### config.mk
export PLATFORM = ihp-sg13g2
export DESIGN_NAME = seg_display_arbiter
export DESIGN_NICKNAME = d
export VERILOG_FILES = /design/src/rtl/seg_display_arbiter.sv
export SDC_FILE = /design/constraint.sdc
export NUM_CORES = 1
export LEC_CHECK = 0
export ABC_AREA = 1
export BUFFER_PORTS_ARGS = -buffer_cell sg13g2_buf_2
export CORE_AREA = 17 17 119 162
export DETAILED_ROUTE_END_ITERATION = 8
export DIE_AREA = 0 0 136 179
export PLACE_DENSITY_LB_ADDON = 0.2
export SLEW_MARGIN = 20
export SYNTH_ARGS = -nofsm -noshare
export SYNTH_HDL_FRONTEND = slang
export SYNTH_SLANG_ARGS = --single-unit
### constraint.sdc
create_clock -name clk -period 2.1 [get_ports clk]
set_clock_uncertainty 0.15 [all_clocks]
set_input_delay 0.315 -clock clk [delete_from_list [all_inputs] [get_ports clk]]
set_output_delay 0.315 -clock clk [all_outputs]
set_load 0.02 [all_outputs]
### src/rtl/seg_display_arbiter.sv
// seg_display_arbiter
// Round-robin owner selection for the shared two-digit seven-segment driver,
// with a minimum dwell time under contention. The winning requester's 8-bit
// value is registered onto value_out.
// Optional feature macro: SEG_ARB_LOCK_EN (adds a 'lock' input that freezes
// dwell-based rotation while the owner keeps requesting).
//
// state | meaning
// IDLE  | nobody owns the display, grant=0, blank=1, value_out held
// SHOW  | owner_q drives value_out every cycle, cnt_q holds remaining dwell

module seg_display_arbiter #(
  parameter int NREQ    = 4,
  parameter int DWELL   = 50_000_000,
  parameter int DWELL_W = 26
) (
  input  logic                clk,
  input  logic                rst_n,
`ifdef SEG_ARB_LOCK_EN
  input  logic                lock,
`endif
  input  logic [NREQ-1:0]     req,
  input  logic [8*NREQ-1:0]   value_in,
  output logic [7:0]          value_out,
  output logic                blank,
  output logic [NREQ-1:0]     grant,
  output logic                switch_stb
);

  localparam int IDX_W = (NREQ > 1) ? $clog2(NREQ) : 1;

  typedef enum logic {S_IDLE, S_SHOW} state_t;

  state_t                state_q, state_d;
  logic [IDX_W-1:0]      owner_q, owner_d;
  logic [IDX_W-1:0]      last_q, last_d;
  logic [DWELL_W-1:0]    cnt_q, cnt_d;
  logic [NREQ-1:0]       grant_q, grant_d;
  logic [7:0]            value_out_q, value_out_d;
  logic                  blank_q, blank_d;
  logic                  switch_stb_q, switch_stb_d;

  logic [7:0]            slice [NREQ];
  logic                  pick_found;
  logic [IDX_W-1:0]      pick_idx;
  logic [IDX_W-1:0]      cand;
  logic                  lock_hold;
  logic                  take;

  genvar gi;
  generate
    for (gi = 0; gi < NREQ; gi++) begin : g_slice
      assign slice[gi] = value_in[8*gi +: 8];
    end
  endgenerate

`ifdef SEG_ARB_LOCK_EN
  assign lock_hold = lock;
`else
  assign lock_hold = 1'b0;
`endif

  // Round-robin search starting one past the last owner, wrapping around.
  always_comb begin
    pick_found = 1'b0;
    pick_idx   = '0;
    cand       = '0;
    for (int k = 1; k <= NREQ; k++) begin
      cand = IDX_W'((int'(last_q) + k) % NREQ);
      if (!pick_found && req[cand]) begin
        pick_found = 1'b1;
        pick_idx   = cand;
      end
    end
  end

  // Next-state and output computation for the IDLE/SHOW scheduler.
  always_comb begin
    state_d      = state_q;
    owner_d      = owner_q;
    last_d       = last_q;
    cnt_d        = cnt_q;
    grant_d      = grant_q;
    value_out_d  = value_out_q;
    blank_d      = blank_q;
    switch_stb_d = 1'b0;
    take         = 1'b0;

    case (state_q)
      S_IDLE: begin
        grant_d = '0;
        blank_d = 1'b1;
        if (pick_found) take = 1'b1;
      end
      S_SHOW: begin
        value_out_d = slice[owner_q];
        if (!req[owner_q]) begin
          // Owner released: hand over at once, or fall back to IDLE with
          // value_out left at its last value.
          if (pick_found) begin
            take = 1'b1;
          end else begin
            state_d     = S_IDLE;
            grant_d     = '0;
            blank_d     = 1'b1;
            value_out_d = value_out_q;
          end
        end else if ((cnt_q == '0) && ((req & ~grant_q) != '0) && !lock_hold) begin
          take = 1'b1;
        end else if (cnt_q != '0) begin
          cnt_d = cnt_q - 1'b1;
        end
      end
      default: begin
        state_d = S_IDLE;
      end
    endcase

    if (take) begin
      state_d           = S_SHOW;
      grant_d           = '0;
      grant_d[pick_idx] = 1'b1;
      owner_d           = pick_idx;
      last_d            = pick_idx;
      value_out_d       = slice[pick_idx];
      blank_d           = 1'b0;
      cnt_d             = DWELL_W'(DWELL - 1);
      switch_stb_d      = 1'b1;
    end
  end

  // State register with synchronous active-low reset.
  always_ff @(posedge clk) begin
    if (!rst_n) begin
      state_q      <= S_IDLE;
      owner_q      <= '0;
      last_q       <= IDX_W'(NREQ - 1);
      cnt_q        <= '0;
      grant_q      <= '0;
      value_out_q  <= 8'h00;
      blank_q      <= 1'b1;
      switch_stb_q <= 1'b0;
    end else begin
      state_q      <= state_d;
      owner_q      <= owner_d;
      last_q       <= last_d;
      cnt_q        <= cnt_d;
      grant_q      <= grant_d;
      value_out_q  <= value_out_d;
      blank_q      <= blank_d;
      switch_stb_q <= switch_stb_d;
    end
  end

  assign grant      = grant_q;
  assign value_out  = value_out_q;
  assign blank      = blank_q;
  assign switch_stb = switch_stb_q;

endmodule

---- Word-level counts from Yosys, hierarchy flattened ----
Cells that the tools add are included.
cells by class
  muxes and demuxes ....................... 51
  bitwise operators ....................... 7
  order comparisons ....................... 9
  reduce and logical (&&, ||, !) cells .... 20
  equality and inequality tests ........... 3
  add/subtract/negate cells ............... 5
operator list
  cell                     number
  $mux W26                 5
  $mux W8                  8
  $bmux W8 S2              2
  $logic_not A26 Y1        1
  $reduce_bool A26 Y1      1
  $sub A26 B1 Y26 const B  1
  $mux W1                  20
  $lt A2 B3 Y1 const B     6
  $mux W4                  3
  $bmux W1 S2              5
  $mux W2                  4
  $pmux W4 S2              1
  $reduce_and A4 Y1        2
  $ge A3 B3 Y1 const B     2
  $not A2 Y3               2
  $reduce_bool A2 Y1       3
  $logic_and A1 B1 Y1      5
  $add A2 B1 Y2 const B    2
  $add A2 B2 Y2 const B    2
  $and A4 B4 Y4            1
  $not A4 Y4               1
  $pmux W1 S2              2
  $reduce_and A2 Y1        2
  $reduce_bool A4 Y1       1
  other kinds (9)          13
storage, ports and cells
  word-level logic and storage cells ...... 104
  bits in registers ....................... 45
  input port bits ......................... 38

---- Logic depth before layout (Yosys ltp) ----
Gate-level depths: netlist (run 1).
  depth in word-level cells ............... 18
  depth in mapped cells ................... 18

---- Least setup slack after synthesis (run 1) ----
No wires, ideal clock.
  path kind ............................... register to register
  start point ............................. register cnt_q[0]
  end point ............................... register value_out_q[3], in the netlist value_out[3]
  cell stages (with the launch flop) ...... 15
  library setup time ...................... 0.118 ns
  clock period less this slack ............ 1.810 ns
  slack ................................... 0.290 ns
  arrival ................................. 1.541 ns
  cell sequence ........................... dfrbpq_1 > nor2_2 > nand4_1 > nor3_2 > nand3_1 > buf_4 > nor3_2 > nand3_1 > nand2_2 > buf_8 > nand2_2 > buf_4 > a21oi_1 > nand2_1 > nand2_1
between the ends
  word-level cells in the longest chain between the ends .. 7
  elaborated cells on any way between the ends .. 9
ends and longest elaborated chain
  element                                                             line  source
  start, declared                                                     37    logic [DWELL_W-1:0] cnt_q, cnt_d;
  start signal, assigned                                              147   cnt_q <= cnt_d;
  $logic_not A26 Y1 (*)                                               108   end else if ((cnt_q == '0) && ((req & ~grant_q) != '0) && !lock_hold) begin
  $logic_and A1 B1 Y1 (*)                                             108
  $mux W1 (*)                                                         108
  $mux W1 (*)                                                         97    if (!req[owner_q]) begin
  $pmux W1 S2 (*)                                                     89    case (state_q)
  $reduce_bool A3 Y1 (no line) or $reduce_bool A2 Y1 (tied branches)  n/a
  $reduce_and A2 Y1 (no line)                                         n/a
  end signal, assigned                                                149   value_out_q <= value_out_d;
  end, declared                                                       39    logic [7:0] value_out_q, value_out_d;
Every way passes the cells marked *; elsewhere a longest branch is shown, timed or not.
A chain may end at the register's enable or synchronous reset.

---- Final worst setup path (run 1) ----
  start point ............................. register last_q[0]
  end point ............................... register value_out_q[7], in the netlist value_out[7]
between the ends
  word-level cells in the longest chain between the ends .. 18
  elaborated cells on any way between the ends .. 37
ends and longest elaborated chain
  element                                                 line          source
  start, declared                                         36            logic [IDX_W-1:0] last_q, last_d;
  start signal, assigned                                  137           last_q <= IDX_W'(NREQ - 1);
  start signal, assigned                                  146           last_q <= last_d;
  $add A2 B1 Y2                                           69            cand = IDX_W'((int'(last_q) + k) % NREQ);
  $bmux W1 S2                                             70            if (!pick_found && req[cand]) begin
  $mux W1 (not written as such)                           70
  $mux W1                                                 70
  $logic_not A1 Y1                                        70
  $logic_and A1 B1 Y1                                     70
  $mux W1                                                 70
  $logic_not A1 Y1                                        70
  [2 not listed]                                          n/a
  $logic_not A1 Y1                                        70
  $logic_and A1 B1 Y1                                     70
  $mux W1 or $mux W2 (tied branches)                      70
  $mux W1 or $not A2 Y3 (tied branches)                   93, 100, 125
  $mux W1 or $bmux W8 S2 (tied branches)                  97, 125
  $pmux W1 S2 or $mux W8 (tied branches)                  89, 125
  $reduce_bool A3 Y1 (no line) (tied with other cells)    n/a
  $reduce_and A2 Y1 (no line) or $mux W8 (tied branches)  n/a
Several ways; a longest one is shown, not always the timed one. The select of a mux whose other input is x is not followed.

==> results.json, run 1 <==
{
  "die_w_um": 136,
  "startpoint_type": "flop",
  "hp-class": "flop to flop",
  "synth_area_leaders": "dfrbpq_1 39%, nand2_1 14%, nor2_1 8.1%",
  "fillers": 906,
  "arrival_ns": 1.75,
  "wl_per_cell_um": 21.0,
  "p_clk_share_pct": 15.0,
  "dp_cells": 578,
  "syn2layout_area_growth_pct": 19.9,
  "fin_ws_ns": 0.250,
  "first_iter_violations": 237,
  "crit_slowest_cell": "dfrbpq_1",
  "vias_per_cell": 5.45,
  "slew_viol_final": 0,
  "drv_fanout": 0,
  "drc": 0,
  "crit_path_end_kind": "flop",
  "drv_cap": 0,
  "yosysTopAreaCell": "dfrbpq_1",
  "io_pins": 52,
  "ys_seq_area_share_pct": 38.9,
  "synth_top_area_share_pct": 38.9,
  "synth_most_common_cell": "nand2_1",
  "grt_overflow_total": 0,
  "slew_headroom_pct": 87.8,
  "cts_tree": "done",
  "synth_cells": 468,
  "core_sq_um": 14200,
  "grt_pass1_wl_um": 20100,
  "p_comb_share_pct": 41.5,
  "path_class": "flop to flop",
  "cts_buffers": 9,
  "peakVddDrop_v": 0.0137,
  "p_seq_share_pct": 43.4,
  "outcome": "complete, no violations",
  "vias": 3222,
  "power_mw": 3.59,
  "cp_max_fo": 8,
  "grt_pass1_vias": 3183,
  "cts_hold_buf": 0,
  "slowest_delay_ns": 0.28,
  "finalSetupTns_ns": 0,
  "wirelength_um": 12400,
  "multi_input_area_sq_um": 2990,
  "ys_seq_elements": 45,
  "cts_buffer_depth": 2,
  "timing.final.crit_share_pct": 88.1,
  "die_area_sq_um": 24300,
  "cp_data_required_time_ns": 2.00,
  "powerDensity_nw_per_um2": 528,
  "setup_viol": 0,
  "yosys_warnings": 1,
  "fin_crit_ns": 1.85,
  "ys_types": 29,
  "path_clk_slew_ns": 0.03,
  "drive_gt1_share_pct": 14.2,
  "timing.hold.ws_ns": 0.144,
  "hold_viol": 0,
  "fmax_mhz": 541,
  "p_int_mw": 2.30,
  "grt_max_degree": 9,
  "power.static_leakage_nw": 484,
  "grt_usage_pct": 7.40,
  "worst_pin_slew_ns": 0.307,
  "p_sw_share_pct": 35.7,
  "nWellTaps": 0,
  "gp_congestion": 0.554,
  "ff_latch_area_sq_um": 2200,
  "synth_area_sq_um": 5660,
  "io_buffers": 51,
  "syn_avg_cell_area_sq_um": 12.1,
  "initial_core_util_pct": 40.0,
  "cts_sinks": 45,
  "clock_latency_ns": 0.17,
  "final_antenna_net_count": 0,
  "rows": 37,
  "place_area_sq_um": 6510,
  "critical_path.cell_chain": "inv_2 -> nor2_1 -> nor2_1 -> nor2_1 -> nor2_1 -> nand2_1 -> nor2_1 -> inv_1 -> nand2_2 -> nor2_1 -> buf_1 -> nand2_1 -> o21ai_1 -> nor2_1 -> nand2_1 -> nand2_1 -> nand2_1",
  "crit_top_cell": "nor2_1",
  "num_antenna_cells": 0,
  "nets": 628,
  "reg2reg_setup_slack_ns": 0.25,
  "drtPass1Iterations": 4,
  "root_buffer": "buf_8",
  "final_cell_area_sq_um": 6790,
  "dp_worst_setup_slack_ns": -0.00367,
  "fin_util_pct": 47.9,
  "ys_top_cells_by_count": "112 x nand2_1, 63 x nor2_1, 49 x inv_1",
  "final_cells": 591,
  "place_hpwl_um": 10200,
  "htreeDepth": 3,
  "p_sw_mw": 1.28,
  "die_h_um": 179,
  "yosys_most_used_dff": "dfrbpq_1",
  "antenna_found_initial": 0
}
-- critical path: cells and delay by family, from the launching register on --
kind / cells / cell delay, ns
AO/OA/AOI/OAI: 1 / 0.05
AND/OR/NAND/NOR: 13 / 0.95
flip-flops: 1 / 0.28
buffers and inverters: 3 / 0.31
-- per-layer routing --
layer | wire, um | track usage (%) | part of all wire (%)
Metal2 | 6990 | 20.6 | 56
Metal3 | 4590 | 9.80 | 37
Metal4 | 806 | 0.416 | 6.5
Metal5 | 0 | 0 | 0
-- cells by family (layout without fill, tap and decap cells) --
group | after synthesis | in the layout | share of synthesized area (%)
multiplexers | 2 | 2 | 0.641
other | 1 | 45 | 0.128
flip-flops | 45 | 45 | 38.9
XOR/XNOR | 6 | 6 | 1.54
buffers and inverters | 70 | 149 | 8.40
AND/OR/NAND/NOR | 260 | 260 | 36.8
AO/OA/AOI/OAI | 84 | 84 | 13.6
-- sequential cells by signal, summed over array words and instances, names as in the netlist --
register / flops
cnt_q: 26
value_out: 8
grant: 4
last_q: 2
owner_q: 2
blank: 1
state_q: 1
switch_stb: 1
-- cell usage in the layout, fill, tap and decap left out, types with 5 or more instances in the layout --
cell | netlist | layout
buf_8 | 1 | 10
nand2_1 | 112 | 108
nand3_1 | 34 | 34
nor2_1 | 63 | 62
buf_2 | 4 | 55
nor3_1 | 15 | 15
inv_1 | 49 | 51
buf_1 | 9 | 28
nor2b_1 | 12 | 12
xnor2_1 | 5 | 5
o21ai_1 | 35 | 35
and2_1 | 8 | 8
nand2_2 | 3 | 7
tiehi | 1 | 45
dfrbpq_1 | 45 | 45
a21oi_1 | 47 | 47
-- layout make-up --
cell class	count	area share (%)
flip-flops and latches	45	32.5
repair buffers	85	10.9
clock buffers	9	3.13
tie cells	45	4.81
multi-input cells	352	44.1
clock inverters	3	0.241
inverters	52	4.33
-- final timing paths --
| check | start | end | depth (start not counted) |
|---|---|---|---|
| worst max-delay path | last_q[0]$_SDFFE_PN1P_ | value_out[7]$_SDFFE_PN0P_ | 17 |
| worst min-delay path | value_out[5]$_SDFFE_PN0P_ | value_out[5]$_SDFFE_PN0P_ | 2 |
| worst max register to register | last_q[0]$_SDFFE_PN1P_ | value_out[7]$_SDFFE_PN0P_ | 17 |
| worst min register to register | value_out[5]$_SDFFE_PN0P_ | value_out[5]$_SDFFE_PN0P_ | 2 |
-- power groups by stage --
stage | combinational (mW) | sequential, mW | clock, mW
2_1_floorplan | 0.959 | 1.57 | 0
3_3_place_gp | 1.40 | 1.57 | 0
3_5_place_dp | 1.41 | 1.57 | 0
4_1_cts | 1.42 | 1.56 | 0.556
5_1_grt | 1.70 | 1.58 | 0.589
6_report | 1.49 | 1.56 | 0.539
-- what timing repair did --
item                                    in CTS  in global routing
setup buffers                                0                  1
resized for setup                            0                  6
endpoints found under the setup margin       0                  9
Note: power is estimated with default switching activity, not from simulation.
==> run 2, diff against run 1 <==
==> constraint.sdc (replaced) <==
create_clock -name clk -period 2 [get_ports clk]
set_clock_uncertainty 0.15 [all_clocks]
set_input_delay 0.3 -clock clk [delete_from_list [all_inputs] [get_ports clk]]
set_output_delay 0.3 -clock clk [all_outputs]
set_load 0.02 [all_outputs]
==> results.json, run 2 (synthesis results as in run 1) <==
{
  "crit_top_cell": "nand2_1",
  "fin_ws_ns": 0.142,
  "finalSetupTns_ns": 0,
  "cts_buffers": 9,
  "cts_tree": "done",
  "grt_max_degree": 9,
  "nets": 634,
  "drv_cap": 0,
  "cp_max_fo": 7,
  "grt_use_metal4_pct": 0.170,
  "slew_viol_final": 0,
  "rows": 37,
  "path_class": "flop to flop",
  "top_register": "cnt_q",
  "num_antenna_cells": 0,
  "dp_cells": 584,
  "grt_usage_pct": 7.22,
  "setup_viol": 0,
  "path_clk_slew_ns": 0.03,
  "grt_setup_unrepaired": "false",
  "final_antenna_net_count": 0,
  "hold_viol": 0,
  "nWellTaps": 0,
  "die_w_um": 136,
  "critical_path.cell_chain": "buf_2 -> xnor2_1 -> nor2_1 -> a21oi_1 -> nand2_1 -> nand3_1 -> nand2_1 -> nor2_1 -> buf_2 -> inv_1 -> nor2b_1 -> nor2_1 -> nand3_1 -> nand2_1 -> nand2_1",
  "die_area_sq_um": 24300,
  "fin_crit_ns": 1.86,
  "largest_reg_flops": 26,
  "syn2layout_area_growth_pct": 20.8,
  "slew_headroom_pct": 87.9,
  "drtPass1Iterations": 4,
  "cp_data_required_time_ns": 1.90,
  "drc": 0,
  "grt_pass1_wl_um": 19700,
  "fmax_mhz": 538,
  "first_iter_violations": 236,
  "vias_per_cell": 5.57,
  "grt_overflow_total": 0,
  "startpoint_type": "flop",
  "core_sq_um": 14200,
  "worst_pin_slew_ns": 0.304,
  "io_pins": 52,
  "drv_fanout": 0,
  "grt_pass1_vias": 3217,
  "crit_path_end_kind": "flop",
  "gp_congestion": 0.548,
  "hp-class": "flop to flop",
  "grt_use_metal3_pct": 10.4,
  "clock_latency_ns": 0.17,
  "final_cells": 597,
  "antenna_found_initial": 0,
  "wl_per_cell_um": 20.6,
  "slowest_delay_ns": 0.22,
  "timing.final.crit_share_pct": 92.9,
  "initial_core_util_pct": 40.0,
  "vias": 3323,
  "gr-usage-metal2_pct": 19.2,
  "place_hpwl_um": 9990,
  "arrival_ns": 1.76,
  "outcome": "complete, no violations",
  "dp_worst_setup_slack_ns": 0.00881,
  "crit_slowest_cell": "dfrbpq_2",
  "cts_sinks": 45,
  "powerDensity_nw_per_um2": 553,
  "final_cell_mix": "109 x nand2_1, 62 x nor2_1, 58 x buf_2",
  "die_h_um": 179,
  "htreeDepth": 3,
  "final_common_cell": "nand2_1",
  "io_buffers": 51,
  "peakVddDrop_v": 0.00679,
  "drive_gt1_share_pct": 14.9,
  "power.static_leakage_nw": 480,
  "cp_top_family": "simple AND/OR/NAND/NOR gates",
  "timing.critical_path.buf_inv": 3,
  "root_buffer": "buf_8",
  "top_usage_layer": "Metal2",
  "wirelength_um": 12300,
  "cts_buffer_depth": 2
}
run 2: area by class of cell:
type / instances / area [sq um]
clock buffer: 9 / 212
tie: 45 / 327
fill: 901 / 7330
sequential: 45 / 2210
inverter: 52 / 294
timing repair buffer: 91 / 795
clock inverter: 3 / 16.3
multi-input combinational: 352 / 2990
run 2: tightest hold or removal path: cells and delay by family (launching register included):
family,cells,cell delay (ns)
simple gates,2,0.08
flops,1,0.18
run 2: final timing paths:
check	slack [ns]	cells after the start	start	end
worst min-delay path	0.14	2	value_out[3]$_SDFFE_PN0P_	value_out[3]$_SDFFE_PN0P_
worst min register to register	0.14	2	value_out[3]$_SDFFE_PN0P_	value_out[3]$_SDFFE_PN0P_
worst max register to register	0.14	15	last_q[0]$_SDFFE_PN1P_	value_out[3]$_SDFFE_PN0P_
worst max-delay path	0.14	15	last_q[0]$_SDFFE_PN1P_	value_out[3]$_SDFFE_PN0P_
run 2: what timing repair did:
| item | CTS | global route |
|---|---|---|
| gates resized for setup | 0 | 8 |
| hold endpoints to repair | 0 | 0 |
| setup endpoints to repair | 0 | 10 |
| hold buffers | 0 | 0 |
| setup buffers | 0 | 1 |
run 2: power by group:
| group | internal, mW | total, mW | switching [mW] |
|---|---|---|---|
| registers | 1.52 | 1.64 | 0.119 |
| clock network | 0.335 | 0.566 | 0.230 |
| logic | 0.576 | 1.58 | 1.00 |
| total | 2.43 | 3.78 | 1.35 |
run 2: per-layer routing:
| metal | vias up | wire (um) | part of all wire [%] |
|---|---|---|---|
| Metal5 | - | 0 | 0 |
| Metal4 | 0 | 559 | 4.6 |
| Metal3 | 103 | 4980 | 41 |
| Metal2 | 1469 | 6730 | 55 |
| Metal1 | 1751 | - | - |
run 2: through the flow:
step | total power, mW | hold slack, ns | instance area [sq um] | util (%)
floorplan | 2.66 | 0.131 | 5980 | -
global placement | 3.16 | 0.135 | 6580 | 46.5
detailed placement | 3.17 | 0.133 | 6580 | 46.5
CTS | 3.74 | 0.141 | 6810 | 48.1
global route | 4.05 | 0.165 | 6840 | 48.3
finish | 3.78 | 0.141 | 6840 | 48.3
==> run 3, diff against run 2 <==
--- a/config.mk
+++ b/config.mk
@@ -6,6 +6,7 @@
 export NUM_CORES = 1
 export LEC_CHECK = 0
 export ABC_AREA = 1
+export ABC_CLOCK_PERIOD_IN_PS = 2000
 export BUFFER_PORTS_ARGS = -buffer_cell sg13g2_buf_2
 export CORE_AREA = 17 17 119 162
 export DETAILED_ROUTE_END_ITERATION = 8
==> constraint.sdc (replaced) <==
create_clock -name clk -period 2 [get_ports clk]
set_clock_uncertainty 0.15 [all_clocks]
set_input_delay 0 -clock clk [delete_from_list [all_inputs] [get_ports clk]]
set_output_delay 0 -clock clk [all_outputs]
set_load 0.02 [all_outputs]
==> results.json, run 3 (synthesis results as in run 1) <==
{
  "p_sw_mw": 1.36,
  "final_antenna_net_count": 0,
  "path_clk_slew_ns": 0.03,
  "io_pins": 52,
  "vias_per_cell": 5.48,
  "whs_path_depth": 6,
  "cp_max_fo": 8,
  "crit_slowest_cell": "dfrbpq_2",
  "first_iter_violations": 168,
  "die_h_um": 179,
  "grt_usage_pct": 7.18,
  "min_to": "value_out[2]$_SDFFE_PN0P_",
  "outcome": "complete, no violations",
  "critical_path.cell_chain": "buf_1 -> o21ai_1 -> inv_1 -> nand2_1 -> nor2_1 -> nand2_1 -> nor2_2 -> inv_1 -> nand2_2 -> nor2_2 -> buf_4 -> inv_1 -> nor2b_1 -> nor2_1 -> nand3_1 -> nand2_1 -> nand2_1",
  "nets": 639,
  "cts_tree": "done",
  "nWellTaps": 0,
  "finalSetupTns_ns": 0,
  "die_area_sq_um": 24300,
  "slew_viol_final": 0,
  "cts_buffer_depth": 2,
  "startpoint_type": "flop",
  "clock_latency_ns": 0.18,
  "wl_metal4_um": 635,
  "reg2reg_setup_slack_ns": 0.18,
  "grt_pass1_vias": 3194,
  "route.metal3.wl_um": 4820,
  "cts_sinks": 45,
  "rr_startpoint": "last_q[0]$_SDFFE_PN1P_",
  "power.static_leakage_nw": 474,
  "drtPass1Iterations": 5,
  "drive_gt1_share_pct": 15.0,
  "min-delay-start": "value_in[18]",
  "path_class": "flop to flop",
  "cts_buffers": 9,
  "core_sq_um": 14200,
  "p_seq_share_pct": 43.1,
  "final_common_cell": "nand2_1",
  "antenna_found_initial": 0,
  "fillers": 903,
  "grt_max_degree": 9,
  "wirelength_um": 12200,
  "setup_viol": 0,
  "root_buffer": "buf_8",
  "io_buffers": 51,
  "timing.critical_path.buf_inv": 5,
  "fin_crit_ns": 1.82,
  "p_clk_share_pct": 15.0,
  "dp_worst_setup_slack_ns": -0.0530,
  "gp_congestion": 0.550,
  "grt_pass1_wl_um": 19500,
  "rows": 37,
  "p_comb_share_pct": 42.0,
  "initial_core_util_pct": 40.0,
  "p_sw_share_pct": 35.7,
  "r2r_cells": 17,
  "top_register": "cnt_q",
  "drc": 0,
  "final_cell_mix": "108 x nand2_1, 60 x nor2_1, 56 x buf_2",
  "reg2reg_to": "value_out[3]$_SDFFE_PN0P_",
  "fmax_mhz": 550,
  "hold_viol": 0,
  "arrival_ns": 1.73,
  "largest_reg_flops": 26,
  "drv_cap": 0,
  "peakVddDrop_v": 0.00738,
  "fin_ws_ns": 0.181,
  "p_int_mw": 2.44,
  "cp_top_family": "simple AND/OR/NAND/NOR gates",
  "drv_fanout": 0,
  "crit_top_cell": "nand2_1",
  "hp-class": "input port to flop",
  "cp_data_required_time_ns": 1.91,
  "slew_headroom_pct": 88.4,
  "worst_pin_slew_ns": 0.290,
  "wl_per_cell_um": 20.3,
  "syn2layout_area_growth_pct": 22.9,
  "timing.final.crit_share_pct": 91.0,
  "fin_util_pct": 49.1,
  "grt_setup_unrepaired": "false",
  "htreeDepth": 3,
  "powerDensity_nw_per_um2": 545,
  "wl_metal2_um": 6790,
  "vias": 3298,
  "place_hpwl_um": 9990,
  "power_mw": 3.79,
  "num_antenna_cells": 0,
  "die_w_um": 136,
  "slowest_delay_ns": 0.22,
  "crit_path_end_kind": "flop",
  "grt_overflow_total": 0
}
## run 3: cell types whose count changed in the layout (fill, tap and decap cells not counted), sizes merged
cell / before / now
buf: 100 / 97
dlygate4sd3: 0 / 8
## run 3: metal layers
layer   global-route usage (%)  up-vias  part of all wire, %
Metal3                    9.91       91                   39
Metal2                    19.6     1448                   55
Metal5                       0        -                    0
Metal1                       -     1759                    -
Metal4                   0.321        0                  5.2
## run 3: through the flow
stage | instances | hold slack (ns) | area (sq um)
finish | 602 | 0.0379 | 6960
global route | 602 | 0.0414 | 6960
CTS | 600 | 0.0226 | 6900
detailed placement | 580 | 0.0862 | 6540
global placement | 580 | 0.0866 | 6540
floorplan | 512 | 0.0418 | 5980
## run 3: area by class of cell
class / instances / area (sq um) / share of cell area (%)
Multi-Input combinational cell: 352 / 3000 / 43.2
Timing Repair Buffer: 96 / 900 / 12.9
Clock buffer: 9 / 212 / 3.05
Clock inverter: 3 / 16.3 / 0.235
Sequential cell: 45 / 2210 / 31.7
Tie cell: 45 / 327 / 4.69
Inverter: 52 / 292 / 4.20
## run 3: power by group through the flow
stage | registers (mW) | clock network (mW) | logic, mW
6_report | 1.63 | 0.568 | 1.59
5_1_grt | 1.66 | 0.623 | 1.80
4_1_cts | 1.64 | 0.586 | 1.51
3_5_place_dp | 1.65 | 0 | 1.48
3_3_place_gp | 1.64 | 0 | 1.48
2_1_floorplan | 1.65 | 0 | 1.01
## run 3: worst min-delay path, cell delays in order
cell     delay [ns]
buf_2          0.06
nor2b_1        0.07
a21oi_1        0.04
nand2_1        0.06
nand2_1        0.04
a21oi_1        0.06
## run 3: how the worst max path moves through the flow
| stage | start | to | slack [ns] | depth (start not counted) |
|---|---|---|---|---|
| after floorplan | cnt_q[0]$_SDFFE_PN0P_ | value_out[3]$_SDFFE_PN0P_ | 0.19 | 14 |
| after global placement | last_q[0]$_SDFFE_PN1P_ | value_out[3]$_SDFFE_PN0P_ | -0.04 | 16 |
| after detailed placement | last_q[0]$_SDFFE_PN1P_ | value_out[3]$_SDFFE_PN0P_ | -0.05 | 16 |
| after CTS | last_q[0]$_SDFFE_PN1P_ | value_out[3]$_SDFFE_PN0P_ | 0.04 | 17 |
| after global routing | last_q[0]$_SDFFE_PN1P_ | value_out[4]$_SDFFE_PN0P_ | 0.04 | 17 |
| final | last_q[0]$_SDFFE_PN1P_ | value_out[3]$_SDFFE_PN0P_ | 0.18 | 17 |
## run 3: what timing repair did
action,CTS,global route
resized for setup,2,9
setup buffers,0,2
endpoints found under the hold margin,10,0
hold buffers,8,0
endpoints found under the setup margin,6,11
pin swaps,0,2
cloned,0,0
